--- config.mk ---
export PLATFORM = ihp-sg13g2
export DESIGN_NAME = bit_count_accum
export DESIGN_NICKNAME = d
export VERILOG_FILES = /design/src/rtl/spu_bitcount_pkg.sv /design/src/rtl/word_bit_counter.sv /design/src/rtl/bit_count_accum.sv
export SDC_FILE = /design/constraint.sdc
export NUM_CORES = 1
export LEC_CHECK = 0
export ABC_AREA = 0
export BUFFER_PORTS_ARGS = -buffer_cell sg13g2_buf_2
export CAP_MARGIN = 25
export CORE_MARGIN = 20
export CORE_UTILIZATION = 50
export CTS_CLUSTER_DIAMETER = 40
export DETAILED_ROUTE_END_ITERATION = 8
export HOLD_SLACK_MARGIN = 0.15
export PLACE_DENSITY = 0.79
export SYNTH_ARGS = -nofsm -noshare
export SYNTH_HDL_FRONTEND = slang
export SYNTH_HIERARCHICAL = 1
export SYNTH_SLANG_ARGS = --single-unit
--- constraint.sdc ---
create_clock -name clk -period 3.2 [get_ports clk]
set_clock_uncertainty 0.15 [all_clocks]
set_input_delay 0.64 -clock clk [delete_from_list [all_inputs] [get_ports clk]]
set_output_delay 0.64 -clock clk [all_outputs]
set_load 0.01 [all_outputs]
--- src/rtl/spu_bitcount_pkg.sv ---
// Shared types and constants for the SPU frame bit-count accumulator.
package spu_bitcount_pkg;

    function automatic int clog2(input int value);
        int result;
        result = 0;
        for (int i = 0; i < 31; i++) begin
            if ((1 << i) < value) begin
                result = i + 1;
            end
        end
        return result;
    endfunction

    localparam logic MODE_ZEROS = 1'b0;
    localparam logic MODE_ONES  = 1'b1;

    typedef enum logic [1:0] {
        IDLE  = 2'd0,
        RUN   = 2'd1,
        DRAIN = 2'd2,
        DONE  = 2'd3
    } state_e;

endpackage

--- src/rtl/word_bit_counter.sv ---
// Combinational zero/one population count of a single data word.
module word_bit_counter
    import spu_bitcount_pkg::*;
#(
    parameter int  WIDTH = 16,
    localparam int CNT_W = clog2(WIDTH) + 1
) (
    input  logic [WIDTH-1:0] data,
    input  logic             mode,
    output logic [CNT_W-1:0] count
);

    logic [CNT_W-1:0] ones;

    always_comb begin
        ones = '0;
        for (int i = 0; i < WIDTH; i++) begin
            ones = ones + CNT_W'(data[i]);
        end
        if (mode == MODE_ZEROS) begin
            count = CNT_W'(WIDTH) - ones;
        end else begin
            count = ones;
        end
    end

endmodule

--- src/rtl/bit_count_accum.sv ---
// Streaming frame bit counter: per-word count stage feeding a frame accumulator,
// total offered on a valid/ready result port.
module bit_count_accum
    import spu_bitcount_pkg::*;
#(
    parameter int  WIDTH     = 16,
    parameter int  MAX_WORDS = 256,
    localparam int CNT_W     = clog2(WIDTH) + 1,
    localparam int LEN_W     = clog2(MAX_WORDS) + 1,
    localparam int ACC_W     = CNT_W + LEN_W
) (
    input  logic             clk,
    input  logic             rst_n,
    input  logic             start,
    input  logic             mode,
    input  logic [LEN_W-1:0] frame_len,
    input  logic             in_valid,
    output logic             in_ready,
    input  logic [WIDTH-1:0] in_data,
    output logic             out_valid,
    input  logic             out_ready,
    output logic [ACC_W-1:0] out_count,
    output logic             busy
);

    state_e           state;
    state_e           next_state;
    logic             mode_q;
    logic [LEN_W-1:0] remaining;
    logic [LEN_W-1:0] len_clamped;
    logic [CNT_W-1:0] word_count;
    logic [CNT_W-1:0] stage;
    logic             stage_v;
    logic [ACC_W-1:0] acc;
    logic             accept;
    logic             start_ok;

    word_bit_counter #(.WIDTH(WIDTH)) u_counter (
        .data  (in_data),
        .mode  (mode_q),
        .count (word_count)
    );

    assign len_clamped = (frame_len > LEN_W'(MAX_WORDS)) ? LEN_W'(MAX_WORDS) : frame_len;
    assign accept      = in_valid & in_ready;
    assign start_ok    = (state == IDLE) & start;

    always_ff @(posedge clk) begin
        if (!rst_n) begin
            state <= IDLE;
        end else begin
            state <= next_state;
        end
    end

    always_comb begin
        next_state = state;
        in_ready   = 1'b0;
        out_valid  = 1'b0;
        out_count  = '0;
        busy       = (state != IDLE);
        unique case (state)
            IDLE: begin
                if (start) begin
                    next_state = (len_clamped == '0) ? DONE : RUN;
                end
            end
            RUN: begin
                in_ready = (remaining != '0);
                if (in_valid && in_ready && remaining == LEN_W'(1)) begin
                    next_state = DRAIN;
                end
            end
            DRAIN: begin
                next_state = DONE;
            end
            DONE: begin
                out_valid = 1'b1;
                out_count = acc;
                if (out_ready) begin
                    next_state = IDLE;
                end
            end
            default: begin
                next_state = IDLE;
            end
        endcase
    end

    // Count is registered on accept and folded into acc one edge later.
    always_ff @(posedge clk) begin
        if (!rst_n) begin
            mode_q    <= MODE_ZEROS;
            remaining <= '0;
            stage     <= '0;
            stage_v   <= 1'b0;
            acc       <= '0;
        end else begin
            stage_v <= accept;
            if (accept) begin
                stage     <= word_count;
                remaining <= remaining - LEN_W'(1);
            end
            if (start_ok) begin
                mode_q    <= mode;
                remaining <= len_clamped;
                acc       <= '0;
            end else if (stage_v) begin
                acc <= acc + ACC_W'(stage);
            end
        end
    end

endmodule

--- ihp-sg13g2_excerpts/config.mk ---
# From ihp-sg13g2/config.mk (excerpt)
# The design's config.mk overrides what is set with ?=.
export DONT_USE_CELLS += \
sg13g2_lgcp_1 \
sg13g2_sighold \
sg13g2_slgcp_1 \
sg13g2_dfrbp_2
export IO_PLACER_V ?= Metal2
export IO_PLACER_H ?= Metal3
export MIN_ROUTING_LAYER    ?= Metal2
export MAX_ROUTING_LAYER    ?= Metal5
--- ihp-sg13g2_excerpts/tech.lef ---
# From ihp-sg13g2/lef/sg13g2_tech.lef (excerpt)
LAYER Metal1
  TYPE ROUTING ;
  DIRECTION HORIZONTAL ;
  PITCH 0.42 ;
  WIDTH 0.16 ;
END Metal1
LAYER Metal2
  TYPE ROUTING ;
  DIRECTION VERTICAL ;
  PITCH 0.48 ;
  WIDTH 0.20 ;
END Metal2
LAYER Metal3
  TYPE ROUTING ;
  DIRECTION HORIZONTAL ;
  PITCH 0.42 ;
  WIDTH 0.20 ;
END Metal3
LAYER Metal4
  TYPE ROUTING ;
  DIRECTION VERTICAL ;
  PITCH 0.48 ;
  WIDTH 0.20 ;
END Metal4
LAYER Metal5
  TYPE ROUTING ;
  DIRECTION HORIZONTAL ;
  PITCH 0.42 ;
  WIDTH 0.20 ;
END Metal5
# From ihp-sg13g2/lef/sg13g2_stdcell.lef (excerpt)
SITE CoreSite
  CLASS CORE ;
  SIZE 0.48 BY 3.78 ;
END CoreSite
--- ihp-sg13g2_excerpts/setRC.tcl ---
# From ihp-sg13g2/setRC.tcl (excerpt)
# kohm/um and pF/um, for estimates until the routed wires are extracted.
set_layer_rc -layer Metal2 -resistance 2.53519E-03 -capacitance 1.69121E-04
set_layer_rc -layer Metal3 -resistance 1.54329E-03 -capacitance 1.82832E-04
set_layer_rc -layer Metal4 -resistance 6.31424E-04 -capacitance 1.66454E-04
set_layer_rc -layer Metal5 -resistance 6.84051E-04 -capacitance 8.57431E-05
set_wire_rc -signal -resistance 2.07259E-03 -capacitance 1.73072E-04
set_wire_rc -clock -resistance 2.48603E-03 -capacitance 1.44812E-04
--- ihp-sg13g2_excerpts/cells.lib ---
/* Parts of the Liberty data used for synthesis and timing (excerpt, values as in the source).
   Cells: for some kinds of gate, the type with the most total area after synthesis. Some cells of
   the worst setup path after synthesis are included. Some of that path's arcs have their delay
   table, with only the index points near the path's slews and loads. Where several tables fit an
   arc's edges, the slowest sets its delay; tables that set no delay on this path are left out. The
   other tables are samples, cut to their first index points. Other cells, attributes and tables are
   omitted. */
/* ihp-sg13g2/lib/sg13g2_stdcell_typ_1p20V_25C.lib */
library (sg13g2_stdcell_typ_1p20V_25C) {
  delay_model : table_lookup;
  capacitive_load_unit (1,pf);
  leakage_power_unit : "1pW";
  time_unit : "1ns";
  voltage_unit : "1V";
  nom_temperature : 25;
  nom_voltage : 1.2;
  operating_conditions (sg13g2_stdcell_typ_1p20V_25C) {
    process : 1;
    temperature : 25;
    voltage : 1.2;
  }
  power_lut_template (POWER_7x7ds1) {
    variable_1 : input_transition_time;
    variable_2 : total_output_net_capacitance;
  }
  lu_table_template (TIMING_DELAY_7x7ds1) {
    variable_1 : input_net_transition;
    variable_2 : total_output_net_capacitance;
  }
  power_lut_template (passive_POWER_7x1ds1) {
    variable_1 : input_transition_time;
  }
  cell (sg13g2_and2_1) {
    area : 9.072;
    cell_leakage_power : 137.61;
    pin (X) {
      direction : "output";
      function : "(A*B)";
    }
    pin (A) {
      direction : "input";
      capacitance : 0.00254256;
    }
    pin (B) {
      direction : "input";
      capacitance : 0.00253612;
    }
  }
  cell (sg13g2_dfrbpq_1) {
    area : 48.9888;
    cell_leakage_power : 510.516;
    pin (Q) {
      direction : "output";
      function : "IQ";
    }
    pin (CLK) {
      direction : "input";
      capacitance : 0.00276968;
      internal_power () {
        rise_power (passive_POWER_7x1ds1) {
          index_1 ("0.0186, 0.0966, 0.174");
          values ( \
            "0.0110468, 0.0106605, 0.0106869" \
          );
        }
      }
    }
    pin (D) {
      direction : "input";
      capacitance : 0.00141962;
    }
    pin (RESET_B) {
      direction : "input";
      capacitance : 0.00508666;
    }
    ff (IQ,IQN) {
      clear : "RESET_B'";
      clocked_on : "CLK";
      next_state : "D";
    }
  }
  cell (sg13g2_mux2_2) {
    area : 19.9584;
    pin (X) {
      direction : "output";
      function : "(!S*A0)+(S*A1)";
      timing () {
        related_pin : "S";
        timing_sense : negative_unate;
        timing_type : combinational;
        when : "(A0 * !A1)";
        cell_fall (TIMING_DELAY_7x7ds1) {
          index_1 ("0.174, 0.3294, 0.6408");
          index_2 ("0.001, 0.0468");
          values ( \
            "0.214624, 0.293276", \
            "0.245266, 0.323874", \
            "0.28999, 0.36845" \
          );
        }
      }
    }
    pin (A0) {
      direction : "input";
      capacitance : 0.00277208;
    }
    pin (A1) {
      direction : "input";
      capacitance : 0.00287527;
    }
    pin (S) {
      direction : "input";
      capacitance : 0.00504218;
    }
  }
  cell (sg13g2_nand3_1) {
    area : 9.072;
    pin (Y) {
      direction : "output";
      function : "!(A*B*C)";
      timing () {
        related_pin : "A";
        timing_sense : negative_unate;
        timing_type : combinational;
        cell_fall (TIMING_DELAY_7x7ds1) {
          index_1 ("0.0186, 0.0966, 0.174");
          index_2 ("0.001, 0.0234, 0.039");
          values ( \
            "0.0439296, 0.180243, 0.273306", \
            "0.0694206, 0.217081, 0.310674", \
            "0.0856332, 0.252329, 0.347774" \
          );
        }
      }
    }
    pin (A) {
      direction : "input";
      capacitance : 0.00287977;
    }
    pin (B) {
      direction : "input";
      capacitance : 0.00300949;
    }
    pin (C) {
      direction : "input";
      capacitance : 0.00297917;
    }
  }
  cell (sg13g2_nor4_1) {
    area : 10.8864;
    pin (Y) {
      direction : "output";
      function : "!(A+B+C+D)";
      timing () {
        related_pin : "B";
        timing_sense : negative_unate;
        timing_type : combinational;
        cell_rise (TIMING_DELAY_7x7ds1) {
          index_1 ("0.0186, 0.0966");
          index_2 ("0.001, 0.0234, 0.039");
          values ( \
            "0.110973, 0.377816, 0.561058", \
            "0.136035, 0.404107, 0.587948" \
          );
        }
      }
    }
    pin (A) {
      direction : "input";
      capacitance : 0.00298675;
    }
    pin (B) {
      direction : "input";
      capacitance : 0.003003;
    }
    pin (C) {
      direction : "input";
      capacitance : 0.00297233;
    }
    pin (D) {
      direction : "input";
      capacitance : 0.00283259;
    }
  }
  cell (sg13g2_xnor2_1) {
    area : 14.5152;
    cell_leakage_power : 194.767;
    pin (Y) {
      direction : "output";
      function : "!(A^B)";
      timing () {
        related_pin : "A";
        timing_sense : non_unate;
        timing_type : combinational;
        cell_rise (TIMING_DELAY_7x7ds1) {
          index_1 ("0.0186, 0.0966");
          index_2 ("0.001, 0.0234");
          values ( \
            "0.0543961, 0.186415", \
            "0.0819378, 0.218583" \
          );
        }
      }
      internal_power () {
        related_pin : "B";
        rise_power (POWER_7x7ds1) {
          index_1 ("0.0186, 0.0966, 0.174");
          index_2 ("0.001, 0.0234, 0.039");
          values ( \
            "0.00795466, 0.0079216, 0.00774113", \
            "0.00761747, 0.00777512, 0.00773681", \
            "0.00762305, 0.00778906, 0.00773407" \
          );
        }
      }
    }
    pin (A) {
      direction : "input";
      capacitance : 0.00562179;
    }
    pin (B) {
      direction : "input";
      capacitance : 0.00508831;
    }
  }
}
== Use of the excerpt's cells after synthesis ==
{| class="wikitable"
|+ Instances and area
! library cell !! count !! area (um2)
|-
| dfrbpq_1 || 32 || 1567.6
|-
| xnor2_1 || 26 || 377.4
|-
| and2_1 || 34 || 308.4
|-
| nand3_1 || 19 || 172.4
|-
| nor4_1 || 11 || 119.8
|-
| mux2_2 || 5 || 99.8
|-
| other types (34) || 267 || 2737.7
|-
| all cells || 394 || 5383.1
|}

== Slew, load and delay along the worst setup path after synthesis ==
Ideal clock, no wire load.

* Path kind: input -> register
* Input arrival: 0.6400 ns

{| class="wikitable"
|+ Arc by arc
! library cell !! timing arc !! transitions !! input transition (ns) !! output load (pF) !! arc delay (ns)
|-
| xnor2_1 || A -> Y || fall -> rise || 0.0000 || 0.0103 || 0.1023
|-
| xor2_1 || B -> X || rise -> rise || 0.1131 || 0.0147 || 0.1908
|-
| xnor2_1 || B -> Y || rise -> rise || 0.1484 || 0.0314 || 0.2856
|-
| mux2_2 || S -> X || rise -> fall || 0.2897 || 0.0030 || 0.2409
|-
| nor4_1 || B -> Y || fall -> rise || 0.0371 || 0.0029 || 0.1398
|-
| nand3_1 || A -> Y || rise -> fall || 0.1154 || 0.0101 || 0.1354
|-
| xor2_1 || B -> X || fall -> rise || 0.1187 || 0.0252 || 0.2338
|-
| a21oi_2 || A1 -> Y || rise -> fall || 0.2467 || 0.0146 || 0.1356
|-
| o21ai_1 || A2 -> Y || fall -> rise || 0.0977 || 0.0051 || 0.1182
|-
| mux2_1 || S -> X || rise -> fall || 0.0966 || 0.0051 || 0.1840
|-
| xnor2_1 || B -> Y || fall -> fall || 0.0417 || 0.0027 || 0.0886
|-
| mux2_1 || A0 -> X || fall -> fall || 0.0420 || 0.0025 || 0.1116
|-
| and2_1 || B -> X || fall -> fall || 0.0347 || 0.0014 || 0.0699
|}

* Arrival: 2.6765 ns
* Data required time: 2.9328 ns
* Setup slack: 0.2563 ns

==> impl_metrics.py <==
metrics = {
    "timing": {
        "hold_ws_ns": 0.163,
        "rsz0062_at_grt": "false",
        "hold_viol": 0,
        "max_freq_ghz": 0.345,
        "drv_fanout": 0,
        "worst_pin_slew_ns": 0.466,
        "finalSetupTns_ns": 0,
        "finalSetupViolCount": 0,
        "max_slew_margin_pct": 81.4,
        "setup_ws_ns": 0.304,
        "maxSlewViolCount": 0,
        "layout_min_cycle_time_ns": 2.90,
        "fin_crit_sh_pct": 90.5,
    },
    "placed_design": {
        "dpl_cell_area_sq_um": 5990,
        "gp_congestion": 0.510,
        "placed_cells": 478,
        "pre_cts_slack_ns": 0.0854,
        "numPortBuffers": 47,
        "dp_hpwl_mm": 7.70,
    },
    "cells_and_area": {
        "fin_nets": 520,
        "diodes": 0,
        "syn_to_final_growth_pct": 13.7,
        "final_core_util_pct": 60.4,
        "drive_gt1_share_pct": 15.0,
        "instances_no_fill": 487,
        "layout_commonest_cell": "buf_2",
        "design_area_sq_um": 6120,
        "layout_common_cells": "47 x buf_2, 34 x and2_1, 33 x nor2_1",
    },
    "pwr": {
        "finalPower_mw": 1.23,
        "pwr-share-clk_pct": 15.8,
        "p_int_mw": 0.884,
        "combPwrFrac_pct": 35.8,
        "irDropWorstVdd_mv": 4.59,
        "power.density_nw_per_um2": 201,
        "switching_share_pct": 28.2,
        "p_seq_share_pct": 48.3,
        "p_sw_mw": 0.347,
        "leakagePower_nw": 273,
    },
    "route": {
        "wl_per_cell_um": 19.2,
        "routed_wl_mm": 9.36,
        "drt_iter0_drc": 133,
        "vias_per_cell": 5.88,
        "ant_nets": 0,
        "first_pass_iters": 4,
        "drcViolationCount": 0,
        "vias": 2862,
    },
    "worst_setup_path": {
        "worstReg2RegEnd": "acc[10]",
        "path_class": "input port to flop",
        "cp.arrival_ns": 2.85,
        "worst_path_largest_cell_delay_ns": 0.21,
        "r2r_slack_ns": 1.39,
        "worstPathCellList": "buf_2 > xnor2_1 > xor2_1 > xnor2_1 > buf_1 > a21oi_1 > nor4_1 > nand3_1 > xor2_1 > mux2_1 > a221oi_1 > nor2b_1 > xnor2_1 > mux2_1 > and2_1",
        "r2r-start": "acc[1]",
        "path_common_cell": "xnor2_1",
        "cpLargestDelayFamily": "XOR/XNOR gates",
        "crit_end": "stage[3]",
        "worst-path-stages": 15,
        "cp.required_ns": 3.16,
        "ff2ff_path_depth": 7,
        "worstSetupStartpoint": "in_data[9]",
        "setup.worst_path.end_class": "flop",
        "critPathSlowestCell": "xor2_1",
        "worstSetupStartpointType": "input port",
        "worst-path-buf-inv": 2,
        "path_max_fanout": 5,
    },
    "floorplan": {
        "io_pins": 48,
        "die_h_um": 144,
        "initial_core_util_pct": 53.1,
        "tap_cells": 0,
        "die_area_sq_um": 20700,
        "core_sq_um": 10100,
        "die_w_um": 144,
        "rows": 26,
    },
    "synth": {
        "synth-compound-area-share_pct": 13.7,
        "synth-seq-cells": 32,
        "synth.mux.area_fraction_pct": 5.56,
        "synth_top_area_share_pct": 29.1,
        "synth-simple-area-share_pct": 35.6,
        "synth_area_sq_um": 5380,
        "synth_xor_xnor_area_share_pct": 10.8,
        "synth_comb_area_leader": "simple AND/OR/NAND/NOR gates",
        "ys_types": 40,
        "ys_warn_count": 4,
        "avgSynthCellArea_sq_um": 13.7,
        "post-synth-top-area-cell": "dfrbpq_1",
        "synthCells": 394,
        "synthTopCellsByArea": "dfrbpq_1 29%, xnor2_1 7.0%, and2_1 5.7%, a21oi_1 5.1%, nor2_1 4.4%",
        "synth_seq_area_share_pct": 29.1,
        "yosys_most_used_dff": "dfrbpq_1",
    },
    "clocking": {
        "cts_max_level": 3,
        "numCtsBuffers": 9,
        "cts_hold_buffers": 0,
        "cts_resized": 0,
        "cts_setup_buffers": 0,
        "clk_pin_slew_ns": 0.04,
        "cts_tree": "done",
        "clockBufferDepth": 2,
        "clk_latency_ns": 0.22,
        "cts-root-buf": "buf_4",
        "clock_sinks": 32,
    },
    "global_routing": {
        "grt_max_degree": 9,
        "grt_usage_pct": 6.47,
        "grt_pass1_vias": 2768,
        "grt-ovfl-total": 0,
        "antenna_found_initial": 0,
        "grt_pass1_wl_mm": 15.5,
    },
    "hold_path": {
        "hold_class": "flop to flop",
    },
    "status": {
        "status": "finished clean",
    },
    "flow_run": {
        "maxCapViolCount": 0,
    },
}
-- power by group through the flow --
stage | sequential, mW | combinational (mW) | clock, mW
6_report | 0.595 | 0.442 | 0.195
5_1_grt | 0.598 | 0.490 | 0.215
4_1_cts | 0.595 | 0.441 | 0.202
3_5_place_dp | 0.601 | 0.439 | 0
3_3_place_gp | 0.600 | 0.425 | 0
2_1_floorplan | 0.596 | 0.359 | 0
-- synthesized netlist by cell type (all sizes together) (6+ instances only) --
cell and count:
a21o 6, a21oi 33, and2 35, buf 15, dfrbpq 32, inv 14, mux2 16, nand2 28
nand2b 6, nand3 19, nand4 14, nor2 34, nor2b 7, nor3 11, nor4 12, o21ai 26
or2 10, or3 8, xnor2 26, xor2 14
-- registers in the layout, indices dropped and copies added (netlist names) --
name       cells
acc           14
remaining      9
stage          5
state          2
mode_q         1
stage_v        1
-- worst reg2reg max path, delay by kind of cell (launching register included) --
kind	cells	stage delay (ns)
buf+inv	1	0.26
compound gates	6	1.05
flops	1	0.21
-- worst min path at each step --
stage | start | end | depth (start not counted)
4_1_cts | remaining[6] | remaining[6] | 2
3_3_place_gp | remaining[6] | remaining[6] | 2
6_report | remaining[6] | remaining[6] | 2
2_1_floorplan | remaining[6] | remaining[6] | 2
3_5_place_dp | remaining[6] | remaining[6] | 2
5_1_grt | remaining[8] | remaining[8] | 2
-- cells by family after synthesis --
group | count (synthesis)
XOR/XNOR | 40
buffers and inverters | 29
flip-flops | 32
multiplexers | 16
AND/OR/NAND/NOR | 202
AO/OA/AOI/OAI | 74
other | 1
-- final cells by class --
class	instances	area, sq um
sequential	32	1570
fill	574	4020
inverter	14	76.2
tie	32	232
multi-input combinational	332	3540
timing repair buffer	68	579
clock buffer	9	131
-- per-layer routing --
layer	GRT usage [%]	vias up	routed length, um
Metal4	0.0687	4	249
Metal2	17.3	1223	5370
Metal3	9.45	62	3740
Metal1	-	1573	-
Metal5	0	-	6
Note: power is estimated with default switching activity, not from simulation.
